`config.mk`:
```
export PLATFORM = asap7
export DESIGN_NAME = fsk_mod_flat
export DESIGN_NICKNAME = d
export VERILOG_FILES = /design/src/rtl/fsk_mod_if.sv /design/src/rtl/fsk_mod.sv /design/src/flat_wrapper.sv
export SDC_FILE = /design/constraint.sdc
export NUM_CORES = 1
export LEC_CHECK = 0
export BUFFER_PORTS_ARGS = -buffer_cell BUFx2_ASAP7_75t_R
export CAP_MARGIN = 20
export CORE_ASPECT_RATIO = 1.2
export CORE_MARGIN = 1.2
export CORE_UTILIZATION = 55
export CORNER = TC
export CTS_CLUSTER_SIZE = 20
export DETAILED_ROUTE_END_ITERATION = 10
export GPL_ROUTABILITY_DRIVEN = 0
export PLACE_DENSITY = 0.77
export RECOVER_POWER = 50
export SLEW_MARGIN = 20
export SYNTH_ARGS = -nofsm -noshare
export SYNTH_HDL_FRONTEND = slang
export SYNTH_SLANG_ARGS = --single-unit
```
`constraint.sdc`:
```
# times in ps, capacitances in fF
create_clock -name clk -period 400 [get_ports clk]
set_input_delay 40 -clock clk [delete_from_list [all_inputs] [get_ports clk]]
set_output_delay 40 -clock clk [all_outputs]
set_load 5 [all_outputs]
```
`src/rtl/fsk_mod_if.sv`:
```
// Transmit-side bundle for the FSK modulator: byte handshake in, symbol/carrier status out.
// The master drives the byte stream and the slave is the modulator.
interface fsk_mod_if #(
    parameter int DATA_BITS = 8
);
    logic [DATA_BITS-1:0] tx_data;
    logic                 tx_valid;
    logic                 tx_ready;
    logic                 busy;
    logic                 sym_out;
    logic                 fsk_out;

    modport master (
        output tx_data,
        output tx_valid,
        input  tx_ready,
        input  busy,
        input  sym_out,
        input  fsk_out
    );

    modport slave (
        input  tx_data,
        input  tx_valid,
        output tx_ready,
        output busy,
        output sym_out,
        output fsk_out
    );
endinterface

```
`src/rtl/fsk_mod.sv`:
```
// Binary FSK modulator: frames a word UART-style (start, LSB-first data, stop) onto a square-wave carrier.
// Latency: first start-symbol cycle follows the accept edge; a frame lasts (DATA_BITS+2)*BAUD_DIV cycles.
// Backpressure: tx_ready is low from accept through the last stop cycle; tx_valid is ignored meanwhile.
module fsk_mod #(
    parameter int BAUD_DIV  = 64,
    parameter int HALF0     = 8,
    parameter int HALF1     = 4,
    parameter int DATA_BITS = 8
) (
    input  logic      clk,
    input  logic      rst,
    fsk_mod_if.slave  bus
);
    localparam int HMAX = (HALF0 > HALF1) ? HALF0 : HALF1;
    localparam int BCW  = $clog2(BAUD_DIV);
    localparam int HW   = (HMAX > 1) ? $clog2(HMAX) : 1;
    localparam int BW   = $clog2(DATA_BITS + 1);

    localparam logic [BCW-1:0] BAUD_LAST = BCW'(BAUD_DIV - 1);
    localparam logic [HW-1:0]  H0_LAST   = HW'(HALF0 - 1);
    localparam logic [HW-1:0]  H1_LAST   = HW'(HALF1 - 1);
    localparam logic [BW-1:0]  BIT_LAST  = BW'(DATA_BITS - 1);

    typedef enum logic [1:0] {IDLE, START, DATA, STOP} state_t;

    state_t               state_q;
    state_t               state_d;
    logic [BCW-1:0]       baud_cnt;
    logic [HW-1:0]        half_cnt;
    logic [BW-1:0]        bit_idx;
    logic [DATA_BITS-1:0] shreg;
    logic                 tx_ready_q;
    logic                 busy_q;
    logic                 fsk_q;

    logic accept;
    logic sym_end;
    logic sym;
    logic toggle;

    always_comb begin
        state_d = state_q;
        sym     = 1'b1;
        accept  = bus.tx_valid && tx_ready_q;
        sym_end = (state_q != IDLE) && (baud_cnt == BAUD_LAST);
        unique case (state_q)
            IDLE: begin
                if (accept) state_d = START;
            end
            START: begin
                sym = 1'b0;
                if (sym_end) state_d = DATA;
            end
            DATA: begin
                sym = shreg[0];
                if (sym_end && (bit_idx == BIT_LAST)) state_d = STOP;
            end
            STOP: begin
                if (sym_end) state_d = IDLE;
            end
            default: state_d = IDLE;
        endcase
        // Toggle decision uses the half-period of the symbol currently on the line.
        toggle = (half_cnt >= (sym ? H1_LAST : H0_LAST));
    end

    always_ff @(posedge clk) begin
        if (rst) begin
            state_q    <= IDLE;
            baud_cnt   <= '0;
            half_cnt   <= '0;
            bit_idx    <= '0;
            shreg      <= '0;
            tx_ready_q <= 1'b0;
            busy_q     <= 1'b0;
            fsk_q      <= 1'b0;
        end else begin
            state_q    <= state_d;
            tx_ready_q <= (state_d == IDLE);
            busy_q     <= (state_d != IDLE);

            if (accept)
                shreg <= bus.tx_data;
            else if ((state_q == DATA) && sym_end)
                shreg <= shreg >> 1;

            if ((state_q == IDLE) || sym_end)
                baud_cnt <= '0;
            else
                baud_cnt <= baud_cnt + 1'b1;

            if (state_q == START)
                bit_idx <= '0;
            else if ((state_q == DATA) && sym_end)
                bit_idx <= bit_idx + 1'b1;

            // Phase restarts at each symbol, but the output level is carried across.
            fsk_q <= fsk_q ^ toggle;
            if (accept || sym_end || toggle)
                half_cnt <= '0;
            else
                half_cnt <= half_cnt + 1'b1;
        end
    end

    assign bus.tx_ready = tx_ready_q;
    assign bus.busy     = busy_q;
    assign bus.sym_out  = sym;
    assign bus.fsk_out  = fsk_q;
endmodule
```
`src/flat_wrapper.sv`:
```
// flat-port wrapper written by rule: the top's interface ports become plain ports
module fsk_mod_flat 
#(
    parameter int BAUD_DIV  = 64,
    parameter int HALF0     = 8,
    parameter int HALF1     = 4,
    parameter int DATA_BITS = 8
)
  (clk, rst, bus_tx_data, bus_tx_valid, bus_tx_ready, bus_busy, bus_sym_out, bus_fsk_out);
  fsk_mod_if #(.DATA_BITS(DATA_BITS)) bus_i ();
  input  logic clk;
  input  logic rst;
  input wire logic [$bits(bus_i.tx_data)-1:0] bus_tx_data;
  input wire logic [$bits(bus_i.tx_valid)-1:0] bus_tx_valid;
  output wire logic [$bits(bus_i.tx_ready)-1:0] bus_tx_ready;
  output wire logic [$bits(bus_i.busy)-1:0] bus_busy;
  output wire logic [$bits(bus_i.sym_out)-1:0] bus_sym_out;
  output wire logic [$bits(bus_i.fsk_out)-1:0] bus_fsk_out;
  assign bus_i.tx_data = bus_tx_data;
  assign bus_i.tx_valid = bus_tx_valid;
  assign bus_tx_ready = bus_i.tx_ready;
  assign bus_busy = bus_i.busy;
  assign bus_sym_out = bus_i.sym_out;
  assign bus_fsk_out = bus_i.fsk_out;
  fsk_mod #(.BAUD_DIV(BAUD_DIV), .HALF0(HALF0), .HALF1(HALF1), .DATA_BITS(DATA_BITS)) u_core (.clk(clk), .rst(rst), .bus(bus_i));
endmodule
```
Word level (Yosys, flattened, before mapping). Cells that the tools add are included.

Add/sub/neg operators: 3. $lt $le $gt $ge: 1. Equality and inequality tests: 5. Multiplexer cells: 9. Bitwise gates (word level): 1. Reduce and logical (&&, ||, !) cells: 15.

Operator list (count): 8-bit 2-to-1 mux (2); 2-bit 2-to-1 mux (4); 2-bit case mux with 4 select lines (1); 6-bit by 1-bit adder with 6-bit output, second input constant (1); 6-bit equality test, second input constant (1); 2-bit nonzero test (3); 2-bit OR reduction (3); 4-bit by 1-bit adder with 4-bit output, second input constant (1); 2-bit equality test, second input constant (2); 4-bit by 3-bit equality test with 1-bit output, second input constant (1); 1-bit logical AND (4); 2-bit logical NOT (2); 3-bit by 1-bit adder with 3-bit output, second input constant (1); 3-bit greater-or-equal comparator (1); 1-bit logical OR (3); 3-bit 2-to-1 mux (1); 2-bit by 1-bit equality test with 1-bit output, second input constant (1); 1-bit case mux with 2 select lines (1); 1-bit XOR (1).

Bits in registers: 26. Input port bits: 11. Output and inout bits: 4.

Depth between registers and ports, before layout. Gate-level depths: netlist of run 1.

Word-level depth: 6. Gate-level depth with buffers: 6. Gate-level depth less buffers: 4.

Least setup slack after synthesis of run 1. OpenSTA, ideal clock, no wires.

Kind: flip-flop to flip-flop. Start point: reg u_core.baud_cnt[1]. End point: reg u_core.bit_idx[0]. Data arrival time: 238.8 ps. Required time: 383.2 ps. Slack: 144.3 ps. Cell stages (with the launch flop): 5. Clock period less this slack: 255.7 ps. Path through: DFFHQNx1 -> OR4x1 -> OR5x2 -> XOR2x2 -> AND2x2.

Word-level cells in the longest chain between the ends: 3.

Ends and longest elaborated chain: from (decl) (line fsk_mod.sv:28) `logic [BCW-1:0] baud_cnt;`; from (signal assigned) (line fsk_mod.sv:90) `baud_cnt <= baud_cnt + 1'b1;`; 6-bit equality test (line fsk_mod.sv:45) `sym_end = (state_q != IDLE) && (baud_cnt == BAUD_LAST);`; 1-bit logical AND (line fsk_mod.sv:45); 1-bit logical AND (line fsk_mod.sv:94) `else if ((state_q == DATA) && sym_end)`; to (signal assigned) (line fsk_mod.sv:95) `bit_idx <= bit_idx + 1'b1;`; to (decl) (line fsk_mod.sv:30) `logic [BW-1:0] bit_idx;`.

Every way passes these cells. A chain may end at the register's enable or synchronous reset.

Worst setup path after layout of run 1.
Start point: reg u_core.state_q[1]. End point: out bus_sym_out.

Word-level cells in the longest chain between the ends: 2.

Ends and longest elaborated chain: from (decl) (line fsk_mod.sv:26) `state_t state_q;`; from (signal assigned) (line fsk_mod.sv:78) `state_q <= state_d;`; 2-bit equality test or 2-bit by 1-bit equality test with 1-bit output (tied branches) (line fsk_mod.sv:46) `unique case (state_q)`; 1-bit case mux with 2 select lines * (line fsk_mod.sv:46); to (decl) (line flat_wrapper.sv:17) `output wire logic [$bits(bus_i.sym_out)-1:0] bus_sym_out;`.

Every way passes the cells marked *; elsewhere a longest branch is shown, timed or not.

==> impl_results.md, run 1 <==
* Count leader, synth: DFFHQNx1
* Antenna cell count at 0
* Post-synthesis adder-cell area fraction at 0%
* Largest net degree at the start of global routing at 15
* Final core utilization at 67.4%
* Slowest cell on the critical path: DFFHQNx1
* Top cell type's share of synthesized area at 41.7%
* RSZ-0062 raised after global routing: no
* DRT M2 WL at 109 um
* CP endpoint kind: output port
* WL/cell at 1.41 um
* Avg Synthesized Cell Area at 0.133 um2
* Total gr overflow at 0
* DRT iter0 DRCs at 26
* Outcome: finished, final reports clean
* Ports at 15
* Syn_nets at 148
* Hpwl dp at 219 um
* Fin Hold WS at 3.72 ps
* Area of the multi-input gates at 9.77 um2
* Critical path cell sequence: INVx1 > AND3x1 > OR2x2 > INVx1 > BUFx2
* First-pass GRT wire length at 482 um
* Die width at 7.65 um
* Final setup vio count at 0
* H-Tree Depth at 1
* Final instance area at 20.7 um2
* Crit path buffers/inverters at 3
* Final Hold Fails at 0
* Crit path required time at 360 ps
* Top Layer Used: M5
* Crit-path most repeated cell: INVx1
* Yosys cell types at 27
* Via/cell ratio at 6.13
* Clock sink count at 26
* Crit path time final at 320 ps
* Sequential area share after synthesis at 41.7%
* Xor/xnor share of the synthesized area at 3.53%
* TritonCTS clock tree: done
* Worst min path class: input pin to flip-flop
* Layout area overhead at 14.0%
* FFs w/ async S/R, synth at 0%
* Post-synthesis compound-gate area fraction at 16.2%
* Critical path class: flip-flop to output port
* Leakage at 0.0177 uW
* Sequential share of power at 61.4%
* Pre-antenna DRT Iters at 3
* FF/Latch Area at 7.58 um2
* Initial Util at 59.1%
* Synth top cells by count: 26 x DFFHQNx1, 21 x NAND2x1, 10 x AND2x2
* Latest clock arrival within the worst-skew pair at 50 ps
* Sw Ratio at 24.9%
* Maximum root-to-sink buffer count at 2
* Via count at 1,219
* Final Cycle Share at 79.9%
* Internal power at 102 uW
* Critical path arrival at 280 ps
* Routed wl M4 at 11 um
* Clock Tree Root: BUFx2
* Largest cells by area after synthesis: DFFHQNx1 42%, NAND2x1 10%, AND2x2 4.8%
* Max cap viols at 0
* Non-filler cells, final at 199
* PwrDens at 6520 mW/mm2
* Standard-cell rows at 22
* Number of standard cells after synthesis at 137
* Tot GR Track Use at 5.41%
* Num CTS Buffers at 3
* Worst path max stage delay at 86 ps
* CTS clk-pin slew, worst paths at 42 ps
* DIE AREA at 66.6 um2
* Placed instance area at 20.0 um2
* Clock Skews at 4.26 ps
* Tightest Pin Transition at 90.6 ps
* # port buffers at 14
* Largest family of logic cells by synthesized area: simple AND/OR/NAND/NOR gates
* Worst path top cell family by delay: flip-flops
* Logic gate share of total power at 13.0%
* Post-Syn Area at 18.2 um2
* Slew headroom at 71.7%
* Crit-path max FO at 9
* Vias in the first global route at 1,175
* WL final at 281 um
* Setup TNS at 0 ps
* Synth area leader: DFFHQNx1
* Area share of and/or/nand/nor cells after synthesis at 34.0%
* Yosys warning total at 1
* Placed cells at 190
* Worst Setup Start Kind: flip-flop
* Post-CTS repair timing setup buffer count at 0
* Ys flop type: DFFHQNx1
* Layout cell share with drive strength beyond 1 at 34.2%
* Net count, final at 167
* Core area at 30.8 um2
* M3 WL at 148 um
* DIE HEIGHT at 8.70 um
* NetSw at 33.7 uW
* Resized Gates After CTS at 0
* FMAX at 3130 MHz
* Final Slew Violations at 0
* Yosys reg bits at 26
* # DRC at 0
* Clock power frac at 25.5%
* Routed Antenna Nets at 0
* Max VDD drop at 3710 uV
* Fill cells at 175
[worst reg2reg max path, stage delays in order, from the launching register on]
cell	delay (ps)
DFFHQNx1	83
OR5x1	67
OR4x1	73
NAND2x1	21
AO32x1	27
[per-stage QoR]
stage	setup WS (ps)	total power, uW
6_report	80.4	135
5_1_grt	66.9	140
4_1_cts	78.5	136
3_5_place_dp	122	104
3_3_place_gp	127	103
2_1_floorplan	144	100
[area by class of cell]
type	count	area share (%)
inverter	9	1.90
sequential	26	36.5
timing repair buffer	19	6.68
clock buffer	4	1.62
tap	44	6.18
multi-input combinational	97	47.1
[power by group through the flow]
stage | logic, uW | clock network [uW] | registers (uW)
after floorplan | 14.4 | 0 | 85.7
after global placement | 16.6 | 0 | 86.6
after detailed placement | 16.9 | 0 | 86.7
after CTS | 16.9 | 35.6 | 83.1
after global routing | 18.6 | 37.6 | 83.4
final | 17.6 | 34.6 | 83.1
[cells by family after synthesis]
kind of cell,Yosys count
xor gates and xnor gates,4
DFF,26
buffers and inverters,14
and+or+nand+nor,67
AOI/OAI and AO/OA,26
[metal layers]
| layer | track usage (%) | up-vias |
|---|---|---|
| M5 | 2.05 | 0 |
| M2 | 11.6 | 650 |
| M3 | 11.5 | 40 |
| M4 | 0.933 | 14 |
| M6 | 0 | 0 |
| M1 | - | 515 |
| M7 | 0 | - |
[cell usage in the layout, fill, tap and decap left out, types with 2 or more instances in the layout]
cell	synthesis	layout
NAND2x1	21	21
BUFx2	3	22
OR3x1	6	6
OAI21x1	3	3
OR2x2	3	3
INVx1	9	9
OR4x1	4	4
AO32x1	7	7
AO21x2	2	2
AND2x2	10	10
OA21x2	4	4
DFFHQNx1	26	26
XOR2x2	3	3
NOR2x1	8	8
OA211x2	6	6
AND3x1	9	9
NOR3x1	2	2
AOI21x1	2	2
[final timing paths]
check	from	to	slack (ps)	depth (start not counted)
setup / recovery	u_core.state_q[1]$_SDFF_PP0_	bus_sym_out	80	5
hold reg to reg	u_core.shreg[7]$_SDFFE_PP0P_	u_core.shreg[7]$_SDFFE_PP0P_	67	2
setup reg to reg	u_core.baud_cnt[0]$_SDFF_PP0_	u_core.shreg[4]$_SDFFE_PP0P_	118	4
hold / removal	bus_tx_data[6]	u_core.shreg[6]$_SDFFE_PP0P_	4	2
[registers in the layout, indices dropped and copies added, names as in the netlist]
register / count
u_core.shreg: 8
u_core.half_cnt: 3
u_core.bit_idx: 4
u_core.state_q: 2
u_core.baud_cnt: 6
u_core.bus.tx_ready: 1
u_core.bus.fsk_out: 1
u_core.bus.busy: 1
[what timing repair did]
item | CTS | global route
hold endpoints to repair | 0 | 5
hold buffers | 0 | 5
setup endpoints to repair | 0 | 0
Power figures use the tool's default switching activity.
==> inputs of run 2 (changes only) <==
- ABC_AREA: default -> 1
- PLACE_DENSITY: 0.77 -> 0.76
- clock period: 400 -> 310 ps (I/O delays scaled with it)
==> run 2 against run 1 <==
Effect of this change: non-clock buffer count fell by 3; register-to-register slack worse by 76 ps; flip-flop and latch count unchanged; largest cell class unchanged; sequential power is 30% higher; first-iteration DRC count is 65% lower; design area rose by 12%; clock power up 32%; highest routed layer unchanged; critical endpoint unchanged; clock skew rose by 0.91 ps; power increased by 36%; critical path depth down 1.
==> impl_results.md, run 2 <==
* Core area at 36.4 um2
* # DRC at 0
* Slew headroom at 71.8%
* Critical path class: flip-flop to output port
* FMAX at 3700 MHz
* Pre-antenna DRT Iters at 2
* DRT iter0 DRCs at 9
* CP endpoint kind: output port
* Leakage at 0.0189 uW
* Critical path arrival at 239 ps
* Non-filler cells, final at 236
* Post-Syn Area at 21.2 um2
* Latest clock arrival within the worst-skew pair at 51 ps
* Top cell type's share of synthesized area at 35.7%
* RR Startpoint: u_core.baud_cnt[0]$_SDFF_PP0_
* Net count, final at 200
* Max VDD drop at 3450 uV
* Worst min path class: input pin to flip-flop
* # port buffers at 14
* Yosys reg bits at 26
* Crit-path max FO at 7
* Total gr overflow at 0
* Largest cells by area after synthesis: DFFHQNx1 36%, AOI21x1 12%, NOR2x1 9.1%
* Critical path cell sequence: AND2x2 > NOR2x1 > INVx1 > BUFx2
* Num CTS Buffers at 3
* WL final at 285 um
* Via count at 1,263
* Avg Synthesized Cell Area at 0.123 um2
* PwrDens at 7890 mW/mm2
* Worst Setup Start Kind: flip-flop
* Final Hold Fails at 0
* Routed Antenna Nets at 0
* M3 WL at 147 um
* Ys flop type: DFFHQNx1
* Max cap viols at 0
* Layout cell share with drive strength beyond 1 at 21.3%
* Largest register FFs at 8
* Biggest regs: u_core.shreg: 8 flops, u_core.baud_cnt: 6 flops, u_core.bit_idx: 4 flops
* WL/cell at 1.21 um
* FFs w/ async S/R, synth at 0%
* DIE HEIGHT at 9.21 um
* Clock Tree Root: BUFx2
* CP startpoint: u_core.state_q[1]$_SDFF_PP0_
* Clock Skews at 5.17 ps
* Final Power at 184 uW
* DIE AREA at 74.3 um2
* Clock sink count at 26
* Initial Util at 58.3%
* RSZ-0062 raised after global routing: no
* Crit path required time at 279 ps
* Vias in the first global route at 1,266
* Resized Gates After CTS at 0
* Commonest non-fill, non-tap cell in the layout: INVx1
* Biggest register: u_core.shreg
* Crit path time final at 270 ps
* Most frequent cells in the layout: 29 x INVx1, 26 x DFFHQNx1, 24 x NOR2x1
* Antenna cell count at 0
* Worst path max stage delay at 91 ps
* Pre-CTS setup slack at 66.0 ps
* Routed wl M4 at 14 um
* Outcome: finished, final reports clean
* Die width at 8.07 um
* Placed cells at 231
* Fin Hold WS at 8.13 ps
* Layout area overhead at 9.89%
* Tot GR Track Use at 5.10%
* Tightest Pin Transition at 90.3 ps
* Ports at 15
* Number of standard cells after synthesis at 172
* Count leader, synth: INVx1
* Post-CTS repair timing setup buffer count at 0
* Sequential area share after synthesis at 35.7%
* DRT M2 WL at 115 um
* Synth area leader: DFFHQNx1
* CTS clk-pin slew, worst paths at 45 ps
* Via/cell ratio at 5.35
* First-pass GRT wire length at 513 um
* Syn_nets at 183
* Final Slew Violations at 0
* Slowest cell on the critical path: DFFHQNx1
* Area of the multi-input gates at 11.4 um2
* Largest net degree at the start of global routing at 15
* Yosys warning total at 1
* Hold path startpoint: bus_tx_data[6]
* Maximum root-to-sink buffer count at 2
* FF/Latch Area at 7.58 um2
* Hpwl dp at 236 um
* Yosys cell types at 24
* Fill cells at 220
* Final setup vio count at 0
* Final Cycle Share at 87.2%
* Setup TNS at 0 ps
* Standard-cell rows at 24
* TritonCTS clock tree: done
* H-Tree Depth at 1
* Synth top cells by count: 29 x INVx1, 26 x DFFHQNx1, 22 x AOI21x1, 22 x NOR2x1, 19 x NAND2x1
* Final WS setup at 39.8 ps
[run 2: cell count changes after synthesis, moves of 3 or more]
cell	before	now
AO32x1	7	0
AOI21x1	2	22
BUFx2	3	0
INVx1	9	29
NOR2x1	8	22
NOR2x2	0	5
OA211x2	6	0
OAI21x1	3	8
OR2x2	3	0
OR3x1	6	1
OR4x1	4	0
[run 2: area by class of cell]
| class | count | area share [%] |
|---|---|---|
| inverters | 31 | 6.13 |
| flip-flops and latches | 26 | 32.5 |
| well taps | 48 | 6.00 |
| repair buffers | 16 | 5.06 |
| clock buffers | 4 | 1.44 |
| multi-input cells | 111 | 48.9 |
[run 2: worst paths after layout]
| path | to | slack [ps] | cells after the start |
|---|---|---|---|
| worst max-delay path | bus_sym_out | 40 | 4 |
| worst min-delay path | u_core.shreg[6]$_SDFFE_PP0P_ | 8 | 4 |
| worst max register to register | u_core.shreg[5]$_SDFFE_PP0P_ | 41 | 6 |
| worst min register to register | u_core.baud_cnt[1]$_SDFF_PP0_ | 64 | 2 |
[run 2: cells by family after synthesis]
logic type | after synthesis | share of synthesized area [%]
AND/OR/NAND/NOR | 73 | 34.2
AO/OA/AOI/OAI | 35 | 18.7
flip-flops | 26 | 35.7
XOR/XNOR | 3 | 2.27
buffers and inverters | 35 | 9.13
[run 2: critical path, delay by kind of cell (launching register included)]
family / cells / cell delay [ps]
buf+inv: 2 / 38
simple gates: 2 / 59
flops: 1 / 91
[run 2: power breakdown]
group | internal (uW) | switching [uW] | total [uW] | leakage [uW]
clock network | 15.9 | 29.8 | 45.7 | 0.000341
registers | 104 | 3.78 | 108 | 0.00575
logic | 12.7 | 17.8 | 30.5 | 0.0128
[run 2: layer usage]
layer	up-vias	share of wire, %	GRT usage (%)
M7	-	0	0
M6	0	0	0
M5	0	2.8	1.76
M4	9	4.9	1.46
M3	36	52	10.8
M2	655	40	10.5
M1	563	-	-
[run 2: metrics by stage]
| stage | util [%] | area [um2] |
|---|---|---|
| floorplan | - | 21.2 |
| global placement | 63.8 | 23.2 |
| detailed placement | 63.8 | 23.2 |
| CTS | 64.9 | 23.6 |
| global route | 64.1 | 23.3 |
| finish | 64.1 | 23.3 |
[run 2: repair_timing]
item                                    in CTS  in global routing
hold endpoints to repair                     1                  0
endpoints found under the setup margin       0                  0
hold buffers                                 1                  0
